===== config.mk =====
export PLATFORM = asap7
export DESIGN_NAME = muldiv_unit
export DESIGN_NICKNAME = d
export VERILOG_FILES = /design/src/rtl/muldiv_pkg.sv /design/src/rtl/muldiv_unit.sv
export SDC_FILE = /design/constraint.sdc
export NUM_CORES = 1
export LEC_CHECK = 0
export ABC_AREA = 1
export BUFFER_PORTS_ARGS = -buffer_cell BUFx2_ASAP7_75t_R
export CAP_MARGIN = 30
export CORE_MARGIN = 1
export CORE_UTILIZATION = 35
export CORNER = BC
export CTS_BUF_LIST = BUFx4_ASAP7_75t_R BUFx8_ASAP7_75t_R
export DETAILED_ROUTE_END_ITERATION = 6
export SETUP_SLACK_MARGIN = 15.0
export SLEW_MARGIN = 10
export SYNTH_ARGS = -nofsm -noshare
export SYNTH_HDL_FRONTEND = slang
export SYNTH_SLANG_ARGS = --single-unit

===== constraint.sdc =====
# times in ps, capacitances in fF
create_clock -name clk -period 289 [get_ports clk]
set_input_delay 57.8 -clock clk [delete_from_list [all_inputs] [get_ports clk]]
set_output_delay 57.8 -clock clk [all_outputs]
set_load 0.5 [all_outputs]

===== src/rtl/muldiv_pkg.sv =====
// Shared definitions for the RV32M multiply/divide unit: op encoding, FSM states, width.
package muldiv_pkg;

    localparam int XLEN = 32;

    typedef enum logic [2:0] {
        OP_MUL    = 3'b000,
        OP_MULH   = 3'b001,
        OP_MULHSU = 3'b010,
        OP_MULHU  = 3'b011,
        OP_DIV    = 3'b100,
        OP_DIVU   = 3'b101,
        OP_REM    = 3'b110,
        OP_REMU   = 3'b111
    } op_e;

    typedef enum logic [1:0] {
        S_IDLE = 2'd0,
        S_CALC = 2'd1,
        S_DONE = 2'd2
    } state_e;

endpackage


===== src/rtl/muldiv_unit.sv =====
// Iterative RV32M multiply/divide unit, one shift-add/subtract step per cycle.
// Divide datapath is present only when MULDIV_DIV_EN is defined.
module muldiv_unit #(
    parameter int XLEN = muldiv_pkg::XLEN
) (
    input  logic            clk,
    input  logic            rst_n,
    input  logic            in_valid,
    output logic            in_ready,
    input  logic [2:0]      funct3,
    input  logic [XLEN-1:0] rs1_data,
    input  logic [XLEN-1:0] rs2_data,
    input  logic [4:0]      rd_addr_in,
    input  logic            kill,
    output logic            reg_write_en,
    output logic [4:0]      rd_addr,
    output logic [XLEN-1:0] rd_data,
    output logic            busy,
    output logic            err
);
    import muldiv_pkg::*;

    state_e            state_q, state_d;
    logic [2:0]        op_q;
    logic [4:0]        rd_q, cnt_q, rd_addr_q;
    logic [XLEN-1:0]   hi_q, lo_q, opnd_q, rd_data_q;
    logic              neg_q, bypass_q;

    logic              accept, a_neg, b_neg, res_neg, special;
    logic [XLEN-1:0]   a_mag, b_mag, spec_res, hi_d, lo_d, result;
    logic [XLEN:0]     add_a, add_b;
    logic              add_c;
    logic [XLEN+1:0]   sum;
    logic [2*XLEN-1:0] prod, prod_s;

    assign accept = in_valid && in_ready;

    // Operand decode: magnitudes, result sign and the short-circuit cases.
    always_comb begin
        a_neg    = 1'b0;
        b_neg    = 1'b0;
        res_neg  = 1'b0;
        special  = 1'b0;
        spec_res = '0;
        case (op_e'(funct3))
            OP_MULH, OP_DIV, OP_REM: begin
                a_neg = rs1_data[XLEN-1];
                b_neg = rs2_data[XLEN-1];
            end
            OP_MULHSU: a_neg = rs1_data[XLEN-1];
            default: ;
        endcase
        case (op_e'(funct3))
            OP_MULH, OP_MULHSU, OP_DIV: res_neg = a_neg ^ b_neg;
            OP_REM:                     res_neg = a_neg;
            default:                    res_neg = 1'b0;
        endcase
`ifdef MULDIV_DIV_EN
        if (funct3[2]) begin
            if (rs2_data == '0) begin
                special  = 1'b1;
                spec_res = funct3[1] ? rs1_data : '1;
            end else if (!funct3[0] && rs1_data == {1'b1, {(XLEN-1){1'b0}}} && rs2_data == '1) begin
                special  = 1'b1;
                spec_res = funct3[1] ? '0 : rs1_data;
            end
        end
`else
        if (funct3[2]) begin
            special  = 1'b1;
            spec_res = '0;
        end
`endif
    end

    assign a_mag = a_neg ? -rs1_data : rs1_data;
    assign b_mag = b_neg ? -rs2_data : rs2_data;

    // One adder serves both: hi+multiplicand for multiply, {rem,next bit}-divisor for divide.
    always_comb begin
        add_a = {1'b0, hi_q};
        add_b = {1'b0, opnd_q};
        add_c = 1'b0;
`ifdef MULDIV_DIV_EN
        if (op_q[2]) begin
            add_a = {hi_q, lo_q[XLEN-1]};
            add_b = ~{1'b0, opnd_q};
            add_c = 1'b1;
        end
`endif
        sum = {1'b0, add_a} + {1'b0, add_b} + {{(XLEN+1){1'b0}}, add_c};
        if (lo_q[0]) begin
            hi_d = sum[XLEN:1];
            lo_d = {sum[0], lo_q[XLEN-1:1]};
        end else begin
            hi_d = {1'b0, hi_q[XLEN-1:1]};
            lo_d = {hi_q[0], lo_q[XLEN-1:1]};
        end
`ifdef MULDIV_DIV_EN
        if (op_q[2]) begin
            hi_d = sum[XLEN+1] ? sum[XLEN-1:0] : {hi_q[XLEN-2:0], lo_q[XLEN-1]};
            lo_d = {lo_q[XLEN-2:0], sum[XLEN+1]};
        end
`endif
    end

`ifndef MULDIV_DIV_EN
    logic unused_sum_msb;
    assign unused_sum_msb = sum[XLEN+1];
`endif

    assign prod   = {hi_q, lo_q};
    assign prod_s = neg_q ? -prod : prod;

    always_comb begin
        if (bypass_q)
            result = lo_q;
`ifdef MULDIV_DIV_EN
        else if (op_q[2])
            result = op_q[1] ? (neg_q ? -hi_q : hi_q) : (neg_q ? -lo_q : lo_q);
`endif
        else if (op_q[1:0] == 2'b00)
            result = prod_s[XLEN-1:0];
        else
            result = prod_s[2*XLEN-1:XLEN];
    end

    always_ff @(posedge clk or negedge rst_n) begin
        if (!rst_n) begin
            state_q   <= S_IDLE;
            op_q      <= '0;
            rd_q      <= '0;
            cnt_q     <= '0;
            hi_q      <= '0;
            lo_q      <= '0;
            opnd_q    <= '0;
            neg_q     <= 1'b0;
            bypass_q  <= 1'b0;
            rd_data_q <= '0;
            rd_addr_q <= '0;
        end else begin
            state_q <= state_d;
            if (accept) begin
                op_q     <= funct3;
                rd_q     <= rd_addr_in;
                cnt_q    <= '0;
                hi_q     <= '0;
                neg_q    <= res_neg;
                bypass_q <= special;
                if (special) begin
                    lo_q   <= spec_res;
                    opnd_q <= b_mag;
                end else if (funct3[2]) begin
                    lo_q   <= a_mag;
                    opnd_q <= b_mag;
                end else begin
                    lo_q   <= b_mag;
                    opnd_q <= a_mag;
                end
            end else if (state_q == S_CALC) begin
                hi_q  <= hi_d;
                lo_q  <= lo_d;
                cnt_q <= cnt_q + 5'd1;
            end
            if (state_q == S_DONE) begin
                rd_data_q <= result;
                rd_addr_q <= rd_q;
            end
        end
    end

    always_comb begin
        state_d = state_q;
        if (kill)
            state_d = S_IDLE;
        else begin
            case (state_q)
                S_IDLE:  if (in_valid) state_d = special ? S_DONE : S_CALC;
                S_CALC:  if (cnt_q == 5'd31) state_d = S_DONE;
                S_DONE:  state_d = S_IDLE;
                default: state_d = S_IDLE;
            endcase
        end
    end

    always_comb begin
        in_ready     = (state_q == S_IDLE) && !kill;
        busy         = (state_q != S_IDLE);
        reg_write_en = (state_q == S_DONE) && (rd_q != 5'd0) && !kill;
        rd_data      = (state_q == S_DONE) ? result : rd_data_q;
        rd_addr      = (state_q == S_DONE) ? rd_q : rd_addr_q;
`ifdef MULDIV_DIV_EN
        err          = 1'b0;
`else
        err          = (state_q == S_DONE) && bypass_q && op_q[2];
`endif
    end

endmodule


==> run metrics, run 1 <==
CTS H-Tree Depth 4; maximum buffer depth of the clock tree 2; GRT Util Overall 10.8%; Tmin final around 350 ps; DRT iter0 DRCs ~360; crit-path cells BUFx3 > NAND2x2 > NOR2x1 > NAND2x1 > NOR2x2 > NAND2x2 > NOR2x1 > INVx2 > OAI21x1 > AND2x2 > NOR2x1 > NOR2x1 > OAI21x1 > BUFx3; Slew @ Worst Pin 193 ps; Netlist Area Pre-Place approximately 230 µm²; Worst Path Buf+Inv 3; final hold vios 0; Final setup viols 32; worst path required time roughly 230 ps; crit start category flip-flop; CP max stage cell DFFASRHQNx1; asr flop ratio synth 100%; logic gate share of total power about two thirds; Reg power frac a little over a fifth; WS Path Type reg2out; post-synth top area cell DFFASRHQNx1; RSZ-0062 raised after global routing yes; vias post-DR between 15000 and 20000; grt total ovfl 0; Synth cell types 46; Clk network pwr share 10.5%; Worst-path clk slew between 10 and 15 ps; Most common cell on crit path NOR2x1; P_int 3.27 mW; routed wl M4 ~870 µm; maximum clock rate 2.87 GHz; Max VDD drop around 0.0074 V; Root Buffer BUFx8; chip width approximately 28 µm; wire length on M3 3270 µm; largest net degree at the start of global routing 50; WL M2 about 2600 µm; CORE AREA 661 µm²; ys flop type DFFASRHQNx1; skew final 4.95 ps; Leakage 155 nW; Syn Inst Count about 2000; Detailed Place HPWL a little under 6000 µm; WL per Instance between 2 and 3 µm; # nets final approximately 2400; post-route setup slack -59.9 ps; Remaining DRCs 0; first-pass GRT wire length between 10000 and 15000 µm; switching power just over 3 mW; Placer Congestion about 0.63; top post-synthesis cells by area DFFASRHQNx1 (24%), NOR2x1 (9.6%), NAND2x1 (9.5%), OAI21x1 (9.4%), AO21x1 (8.4%); num ports about 120; sequential area share after synthesis roughly 24%; hold crit path type in2async; number of global-route vias before repair approximately 17000; critical path endpoint category output port; max cap viols 0; Ant. Diodes 0; largest delay contributor family on the critical path simple AND/OR/NAND/NOR gates; Ys Warns 1; CP Max Fanout 4; utilization after layout between 40% and 50%; Sw Share about half; Clk Latency, worst-skew pair 53 ps; total CTS buffers 17; final period utilization 121%; Initial Utilization between 30% and 40%; total chip power 6.36 mW; final slew viol count 0; die height 27.8 µm; Cell Pwr Density ~23000 nW/µm²; Synth-to-Final Area Change 16.3%; TritonCTS clock tree built; failing checks setup timing; syn_area_per_cell 0.119 µm²; Pre-Repair DR Iteration Count 4; Slew Limit Headroom between 30% and 40%; Buffers on Ports roughly 120; Post-Route WL ~6900 µm; Crit path largest cell delay slightly below 50 ps; Yosys reg bits 149; full die area ~770 µm²; Final ANT Viol Nets 0; drt via density about 7.4; row count 95; status finished with violations; clock sink count roughly 150; setup_tns -1681 ps; top cell type's share of synthesized area roughly a quarter; Post-CTS Hold Buffers 0; layout cell share with drive strength beyond 1 a little over a quarter; data arrival time of the critical path ~290 ps; hold slack around 15 ps
-- worst paths after layout --
check	startpoint	end	slack [ps]	depth (start not counted)
max reg2reg	hi_q[0]	hi_q[27]	24	13
min reg2reg	rd_data_q[0]	rd_data_q[0]	38	1
min	rst_n	opnd_q[10]	15	1
max in group asynchronous	rst_n	hi_q[19]	183	2
min in group clk	funct3[1]	op_q[1]	23	2
max	lo_q[8]	rd_data[31]	-60	14
-- kinds of logic after synthesis --
kind of cell | after synthesis | share of synthesized area [%]
compound gates | 631 | 29.3
buf+inv | 317 | 7.97
simple gates | 740 | 30.3
other cells | 1 | 0.0188
xor+xnor | 109 | 7.54
flops | 149 | 24.2
fa+ha+maj | 12 | 0.707
-- stage by stage --
stage          setup slack (ps)  cell area, µm²  std cells
2_1_floorplan              15.2             240       2107
3_3_place_gp              -3.23             261       2512
3_5_place_dp              -6.84             261       2512
4_1_cts                   -63.5             269       2569
5_1_grt                   -75.6             271       2586
6_report                  -59.9             271       2586
-- power groups by stage --
stage	Clock, mW	Combinational, mW	Sequential, mW
after floorplan	0	3.40	1.25
after global placement	0	4.15	1.35
after detailed placement	0	4.16	1.36
after CTS	0.669	4.28	1.34
after global routing	0.695	4.52	1.35
final	0.666	4.36	1.34
-- cell usage after synthesis (3+ instances only) --
library cell,count
XNOR2x1,3
DFFASRHQNx1,149
AND2x2,63
AO32x1,11
XOR2x2,70
AO21x1,224
NAND2x1,253
INVx1,187
NAND3x1,28
AND3x1,43
OR2x2,20
AOI221x1,3
NAND2x2,18
BUFx3,30
OR4x1,7
BUFx2,80
BUFx6f,6
AOI21x1,137
NOR2x2,8
BUFx4f,3
OA21x2,22
OAI21x1,188
AO221x1,9
OR3x1,3
INVx2,9
OA22x2,4
XOR2x1,4
AOI22x1,11
AND4x1,17
OR5x1,5
XNOR2x2,32
NOR2x1,256
NOR3x1,15
MAJx2,11
OAI22x1,17
-- area by class of cell --
class | count | area, µm²
Fill cell | 3378 | 389
Multi-Input combinational cell | 1492 | 159
Sequential cell | 149 | 56.5
Timing Repair Buffer | 329 | 28.7
Inverter | 197 | 8.82
Tap cell | 238 | 6.94
Tie cell | 149 | 6.52
Clock buffer | 20 | 3.35
Clock inverter | 12 | 1.34
-- flip-flops by register name, summed over array words and instances (netlist names) --
name       flops
opnd_q        32
lo_q          32
rd_q           5
hi_q          32
state_q        2
cnt_q          5
rd_addr_q      5
neg_q          1
rd_data_q     32
op_q           3
-- placed cells by master, fill, tap and decap left out, drive strengths merged --
master and count:
BUF 349, OAI22 17, AO21 225, AND4 17
OA21 22, AOI221 3, OA211 1, OR2 20
AOI21 137, OR4 7, CKINVDC 1, AND5 1
NOR2 264, AO32 11, NOR3 16, INV 208
AOI22 11, OA22 4, DFFASRHQN 149, AO22 2
OR3 3, NAND2 271, OR5 5, XOR2 74
AO221 9, AND2 63, MAJ 11, AND3 43
AOI211 1, FA 1, NAND3 30, OAI21 188
XNOR2 35, TIEHI 149
-- worst register-to-register path, stage delays in order, from the launching register on --
cell and delay, ps:
DFFASRHQNx1 47, BUFx3 22, NOR2x1 13, INVx1 12, FAx1 22, INVx1 16
OAI21x1 16, NAND2x1 16, AOI21x1 21, NAND2x1 11, NAND2x1 18, AND2x2 19
NOR2x1 9, OAI21x1 9
-- what timing repair did --
item / CTS / global route
pin swaps: 41 / 30
setup buffers: 25 / 17
resized for setup: 39 / 8
setup endpoints to repair: 38 / 38
-- routing by layer --
| layer | vias up | share of wire, % | track usage [%] |
|---|---|---|---|
| M7 | - | 0.014 | 0 |
| M6 | 2 | 0.043 | 0 |
| M5 | 4 | 2.8 | 2.33 |
| M4 | 136 | 13 | 3.92 |
| M3 | 1264 | 47 | 20.9 |
| M2 | 10600 | 37 | 25.6 |
| M1 | 7038 | - | - |
(Power assumes the default switching activity.)
==> inputs of run 2 (changes only) <==
==> constraint.sdc (replaced) <==
# times in ps, capacitances in fF
create_clock -name clk -period 430 [get_ports clk]
set_input_delay 86 -clock clk [delete_from_list [all_inputs] [get_ports clk]]
set_output_delay 86 -clock clk [all_outputs]
set_load 0.5 [all_outputs]
==> run metrics, run 2 (same netlist as run 1, synthesis figures left out) <==
Slew @ Worst Pin 146 ps (was 193 ps); final period utilization 93.4%; WL per Instance 2.68 µm (was 2.67 µm); CTS H-Tree Depth 4 (unchanged); maximum clock rate between 2 and 2.5 GHz; Max VDD drop 0.00526 V (was 0.00742 V); WS Path Type reg2out (unchanged); drt via density 7.51 (was 7.38); Leakage 139 nW (was 155 nW); data arrival time of the critical path 316 ps (was 291 ps); crit-path cells NAND2x1 > NOR2x1 > NAND2x1 > NOR2x1 > NAND2x1 > OAI21x1 > AND2x2 > NOR2x1 > NOR2x1 > OAI21x1 > BUFx2 (was BUFx3 > NAND2x2 > NOR2x1 > NAND2x1 > NOR2x2 > NAND2x2 > NOR2x1 > INVx2 > OAI21x1 > AND2x2 > NOR2x1 > NOR2x1 > OAI21x1 > BUFx3); total chip power 4.00 mW (was 6.36 mW); R2R setup slack 136 ps (was 24 ps); setup_tns 0 ps (was -1681 ps); Initial Utilization 35.3% (unchanged); layout cell share with drive strength beyond 1 21.5% (was 27.3%); register area 56.5 µm² (unchanged); crit start category flip-flop (unchanged); maximum buffer depth of the clock tree 2 (unchanged); Post-CTS Hold Buffers 0 (unchanged); Detailed Place HPWL 5300 µm (was 5780 µm); status finished clean (was finished with violations); Ant. Diodes 0 (unchanged); Tmin final 402 ps; Pre-Repair DR Iteration Count 4 (unchanged); hold crit path type reg2reg (was in2async); CP max stage cell DFFASRHQNx1 (unchanged); Synth-to-Final Area Change 10.1% (was 16.3%); TritonCTS clock tree built (unchanged); final hold vios 0 (unchanged); pre-CTS setup slack 66.4 ps (was -6.84 ps); Slew Limit Headroom 54.4% (was 39.6%); largest net degree at the start of global routing 55 (was 50); Clk Latency, worst-skew pair 55 ps (was 53 ps); Final setup viols 0 (was 32); RSZ-0062 raised after global routing no (was yes); area occupied by multi-input gates 158 µm² (was 159 µm²); number of global-route vias before repair 16100 (was 17000); final slew viol count 0 (unchanged); critical path endpoint category output port (unchanged); Worst-path clk slew 14 ps (was 15 ps); Post-Place Cells 2370 (was 2512); # nets final 2261 (was 2412); Cell Pwr Density 15600 nW/µm² (was 23500 nW/µm²); first-pass GRT wire length 9610 µm (was 10100 µm); row count 95 (unchanged); CP Max Fanout 10 (was 4); post-CTS resize count 0 (was 39); Most common cell on crit path NOR2x1 (unchanged); max cap viols 0 (unchanged); vias post-DR 18300 (was 19100); skew final 7.30 ps (was 4.95 ps); grt total ovfl 0 (unchanged); Final ANT Viol Nets 0 (unchanged); Root Buffer BUFx8 (unchanged); most common cell after layout, fill and taps aside NOR2x1 (unchanged); GRT Util Overall 10.2% (was 10.8%); num ports 117 (unchanged); chip width 27.8 µm (unchanged); final non-filler cell total 2435 (was 2586); Buffers on Ports 116 (unchanged); post-route setup slack 28.3 ps (was -59.9 ps); Remaining DRCs 0 (unchanged); FILL cells 3422 (was 3378); Placer Congestion 0.616 (was 0.629); full die area 773 µm² (unchanged); worst path required time 344 ps (was 231 ps); clock sink count 149 (unchanged); DRT iter0 DRCs 363 (was 364); most frequent cells in the layout NOR2x1 (256), NAND2x1 (253), AO21x1 (224) (was NOR2x1 (254), NAND2x1 (246), AO21x1 (223)); total CTS buffers 17 (unchanged); CORE AREA 661 µm² (unchanged); Crit path largest cell delay 77 ps (was 48 ps); Post-Route WL 6530 µm (was 6900 µm); die height 27.8 µm (unchanged)
==> run 2: path summary, 6_finish.rpt <==
check | start | end | depth (start not counted)
worst max register to register | state_q[1] | lo_q[8] | 7
min in group asynchronous | rst_n | opnd_q[9] | 1
worst min register to register | rd_data_q[2] | rd_data_q[2] | 1
worst min-delay path | rd_data_q[2] | rd_data_q[2] | 1
worst max-delay path | hi_q[8] | rd_data[31] | 11
max in group asynchronous | rst_n | rd_data_q[31] | 2
==> run 2: critical path: cells and delay by family (launching register included) <==
family | cells | cell delay (ps)
buffers and inverters | 1 | 16
and+or+nand+nor | 8 | 140
AOI/OAI and AO/OA | 2 | 23
DFF | 1 | 77
==> run 2: repair_timing <==
item | in CTS | in global routing
endpoints found under the setup margin | 0 | 16
endpoints found under the hold margin | 0 | 0
setup buffers | 0 | 33
==> run 2: power by group <==
group	switching [mW]	internal, mW	total, mW	leakage (nW)
sequential	0.276	0.712	0.988	16.7
combinational	1.49	1.08	2.57	118
clock	0.239	0.204	0.443	3.70
==> run 2: metrics by stage <==
step | hold WS, ps | cell area [µm²] | util, %
after global placement | 37.2 | 248 | 37.5
after detailed placement | 37.2 | 248 | 37.5
final | 37.3 | 257 | 38.8
after CTS | 37.4 | 253 | 38.3
after floorplan | 36.0 | 240 | -
after global routing | 38.8 | 257 | 38.8
==> run 2: area by class of cell <==
| class | count | share of cell area [%] |
|---|---|---|
| multi-input combinational | 1492 | 61.6 |
| tap | 238 | 2.70 |
| clock inverter | 15 | 0.869 |
| inverter | 197 | 3.42 |
| sequential | 149 | 22.0 |
| tie | 149 | 2.54 |
| clock buffer | 17 | 1.16 |
| timing repair buffer | 178 | 5.71 |
==> run 2: metal layers <==
metal	vias to the layer above	GRT usage [%]	wire, µm	share of wire, %
M7	-	0	0	0
M2	10300	24.9	2570	39
M4	101	2.41	629	9.6
M5	0	1.97	145	2.2
M1	6739	-	-	-
M6	0	0	0	0
M3	1156	20.3	3190	49
==> inputs of run 3 (changes only) <==
--- a/config.mk
+++ b/config.mk
@@ -7,12 +7,13 @@
 export LEC_CHECK = 0
 export ABC_AREA = 1
 export BUFFER_PORTS_ARGS = -buffer_cell BUFx2_ASAP7_75t_R
-export CAP_MARGIN = 30
+export CAP_MARGIN = 20
 export CORE_MARGIN = 1
 export CORE_UTILIZATION = 35
 export CORNER = BC
 export CTS_BUF_LIST = BUFx4_ASAP7_75t_R BUFx8_ASAP7_75t_R
 export DETAILED_ROUTE_END_ITERATION = 6
+export PLACE_DENSITY = 0.55
 export SETUP_SLACK_MARGIN = 15.0
 export SLEW_MARGIN = 10
 export SYNTH_ARGS = -nofsm -noshare
==> run metrics, run 3 (same netlist as run 1, synthesis figures left out) <==
status finished clean (unchanged); final hold vios 0 (unchanged); Post-CTS Hold Buffers 0 (unchanged); largest delay contributor family on the critical path buffers and inverters (was simple AND/OR/NAND/NOR gates); Post-Place Cells 2374 (was 2370); CP max stage cell INVx1 (was DFFASRHQNx1); Root Buffer BUFx8 (unchanged); Worst Path Buf+Inv 3 (was 1); number of global-route vias before repair 16300 (was 16100); max cap viols 0 (unchanged); hold crit path type reg2reg (unchanged); Final setup viols 0 (unchanged); end of the worst register-to-register path hi_q[14] (was lo_q[8]); RSZ-0062 raised after global routing no (unchanged); CP Max Fanout 16 (was 10); num ports 117 (unchanged); R2R setup slack 99 ps (was 136 ps); # nets final 2270 (was 2261); die height 27.8 µm (unchanged); Ant. Diodes 0 (unchanged); CTS H-Tree Depth 4 (unchanged); WL per Instance 2.75 µm (was 2.68 µm); final slew viol count 0 (unchanged); Placer Congestion 0.610 (was 0.616); critical path endpoint category output port (unchanged); Crit path largest cell delay 60 ps (was 77 ps); Max VDD drop 0.00460 V (was 0.00526 V); Post-Route WL 6720 µm (was 6530 µm); crit-path cells INVx1 > OAI21x1 > NAND3x2 > INVx2 > NAND2x2 > XNOR2x1 > AOI21x1 > OAI21x1 > BUFx2 (was NAND2x1 > NOR2x1 > NAND2x1 > NOR2x1 > NAND2x1 > OAI21x1 > AND2x2 > NOR2x1 > NOR2x1 > OAI21x1 > BUFx2); grt total ovfl 0 (unchanged); Most common cell on crit path OAI21x1 (was NOR2x1); Tmin final 408 ps (was 402 ps); TritonCTS clock tree built (unchanged); chip width 27.8 µm (unchanged); setup_tns 0 ps (unchanged); Final ANT Viol Nets 0 (unchanged); largest net degree at the start of global routing 79 (was 55); maximum clock rate 2.45 GHz (was 2.49 GHz); Slew @ Worst Pin 199 ps (was 146 ps); worst setup path end rd_data[8] (was rd_data[31]); final period utilization 94.8% (was 93.4%); most frequent cells in the layout NOR2x1 (256), NAND2x1 (253), AO21x1 (224) (unchanged); total CTS buffers 17 (unchanged); critical path launch point neg_q (was hi_q[8]); post-CTS resize count 0 (unchanged); Leakage 140 nW (was 139 nW); maximum buffer depth of the clock tree 2 (unchanged); Cell Pwr Density 15700 nW/µm² (was 15600 nW/µm²); DRT iter0 DRCs 283 (was 363); Synth-to-Final Area Change 11.1% (was 10.1%); fin area 259 µm² (was 257 µm²); Pre-Repair DR Iteration Count 4 (unchanged); Slew Limit Headroom 38.0% (was 54.4%); Reg2Reg Depth 8 (was 7); first-pass GRT wire length 9830 µm (was 9610 µm); worst path required time 344 ps (about the same); drt via density 7.45 (was 7.51); CORE AREA 661 µm² (unchanged); Buffers on Ports 116 (unchanged); vias post-DR 18200 (was 18300); Placed Area 248 µm² (about the same); FILL cells 3442 (was 3422); Detailed Place HPWL 5450 µm (was 5300 µm); WS Path Type reg2out (unchanged); FF-to-FF Start state_q[1] (unchanged); data arrival time of the critical path 322 ps (was 316 ps); crit start category flip-flop (unchanged); Worst-path clk slew 16 ps (was 14 ps); Initial Utilization 35.3% (unchanged); most common cell after layout, fill and taps aside NOR2x1 (unchanged); clock sink count 149 (unchanged); utilization after layout 39.2% (was 38.8%); full die area 773 µm² (unchanged); Clk Latency, worst-skew pair 61 ps (was 55 ps); skew final 12.0 ps (was 7.30 ps); layout cell share with drive strength beyond 1 21.8% (was 21.5%); Remaining DRCs 0 (unchanged); row count 95 (unchanged); GRT Util Overall 10.5% (was 10.2%); final non-filler cell total 2444 (was 2435); hold slack 37.7 ps (was 37.3 ps); WP depth 9 (was 11)
[run 3: changes by cell type in the layout (fill, tap and decap cells not counted), moves of 2 or more]
cell | previous run | this run
BUFx6f | 13 | 10
INVx2 | 12 | 9
BUFx3 | 50 | 62
CKINVDCx6p67 | 1 | 5
INVx3 | 3 | 1
CKINVDCx8 | 1 | 4
[run 3: cell type report]
class	count	area (µm²)	area share [%]
timing repair buffer	187	15.3	5.90
clock buffer	17	2.97	1.15
clock inverter	15	3.95	1.53
tie	149	6.52	2.52
tap	238	6.94	2.68
inverter	197	8.78	3.39
sequential	149	56.5	21.8
multi-input combinational	1492	158	61.0
[run 3: routing by layer]
layer	wire, µm	track usage, %	vias up
M1	-	-	6759
M2	2750	25.3	10400
M3	3250	20.8	970
M4	584	3.17	104
M5	144	2.06	0
M6	0	0	0
M7	0	0	-
[run 3: worst min-delay path by stage]
stage / startpoint / endpoint / cells after the start
after CTS: rd_data_q[5] / rd_data_q[5] / 1
after global routing: funct3[1] / op_q[1] / 2
after floorplan: rd_data_q[2] / rd_data_q[2] / 1
final: rd_data_q[5] / rd_data_q[5] / 1
after detailed placement: rd_data_q[5] / rd_data_q[5] / 1
after global placement: rd_data_q[6] / rd_data_q[6] / 1
[run 3: worst register-to-register path, stage by stage (launching register included)]
cell	delay (ps)
DFFASRHQNx1	76
INVx1	23
NOR2x1	54
BUFx3	38
INVx1	12
BUFx3	28
AO21x1	54
AO21x1	18
OAI21x1	6
[run 3: power by group]
part	internal (mW)	switching [mW]
logic	1.09	1.51
registers	0.711	0.266
clock network	0.219	0.278
[run 3: timing repair]
action                     in CTS  in global routing
setup buffers                   3                 35
setup endpoints to repair       1                 20
pin swaps                       0                  1
[run 3: through the flow]
step | setup slack [ps] | power [mW]
3_5_place_dp | 68.8 | 3.49
6_report | 22.4 | 4.07
4_1_cts | 15.0 | 3.99
2_1_floorplan | 128 | 3.13
5_1_grt | 9.66 | 4.21
3_3_place_gp | 72.6 | 3.48
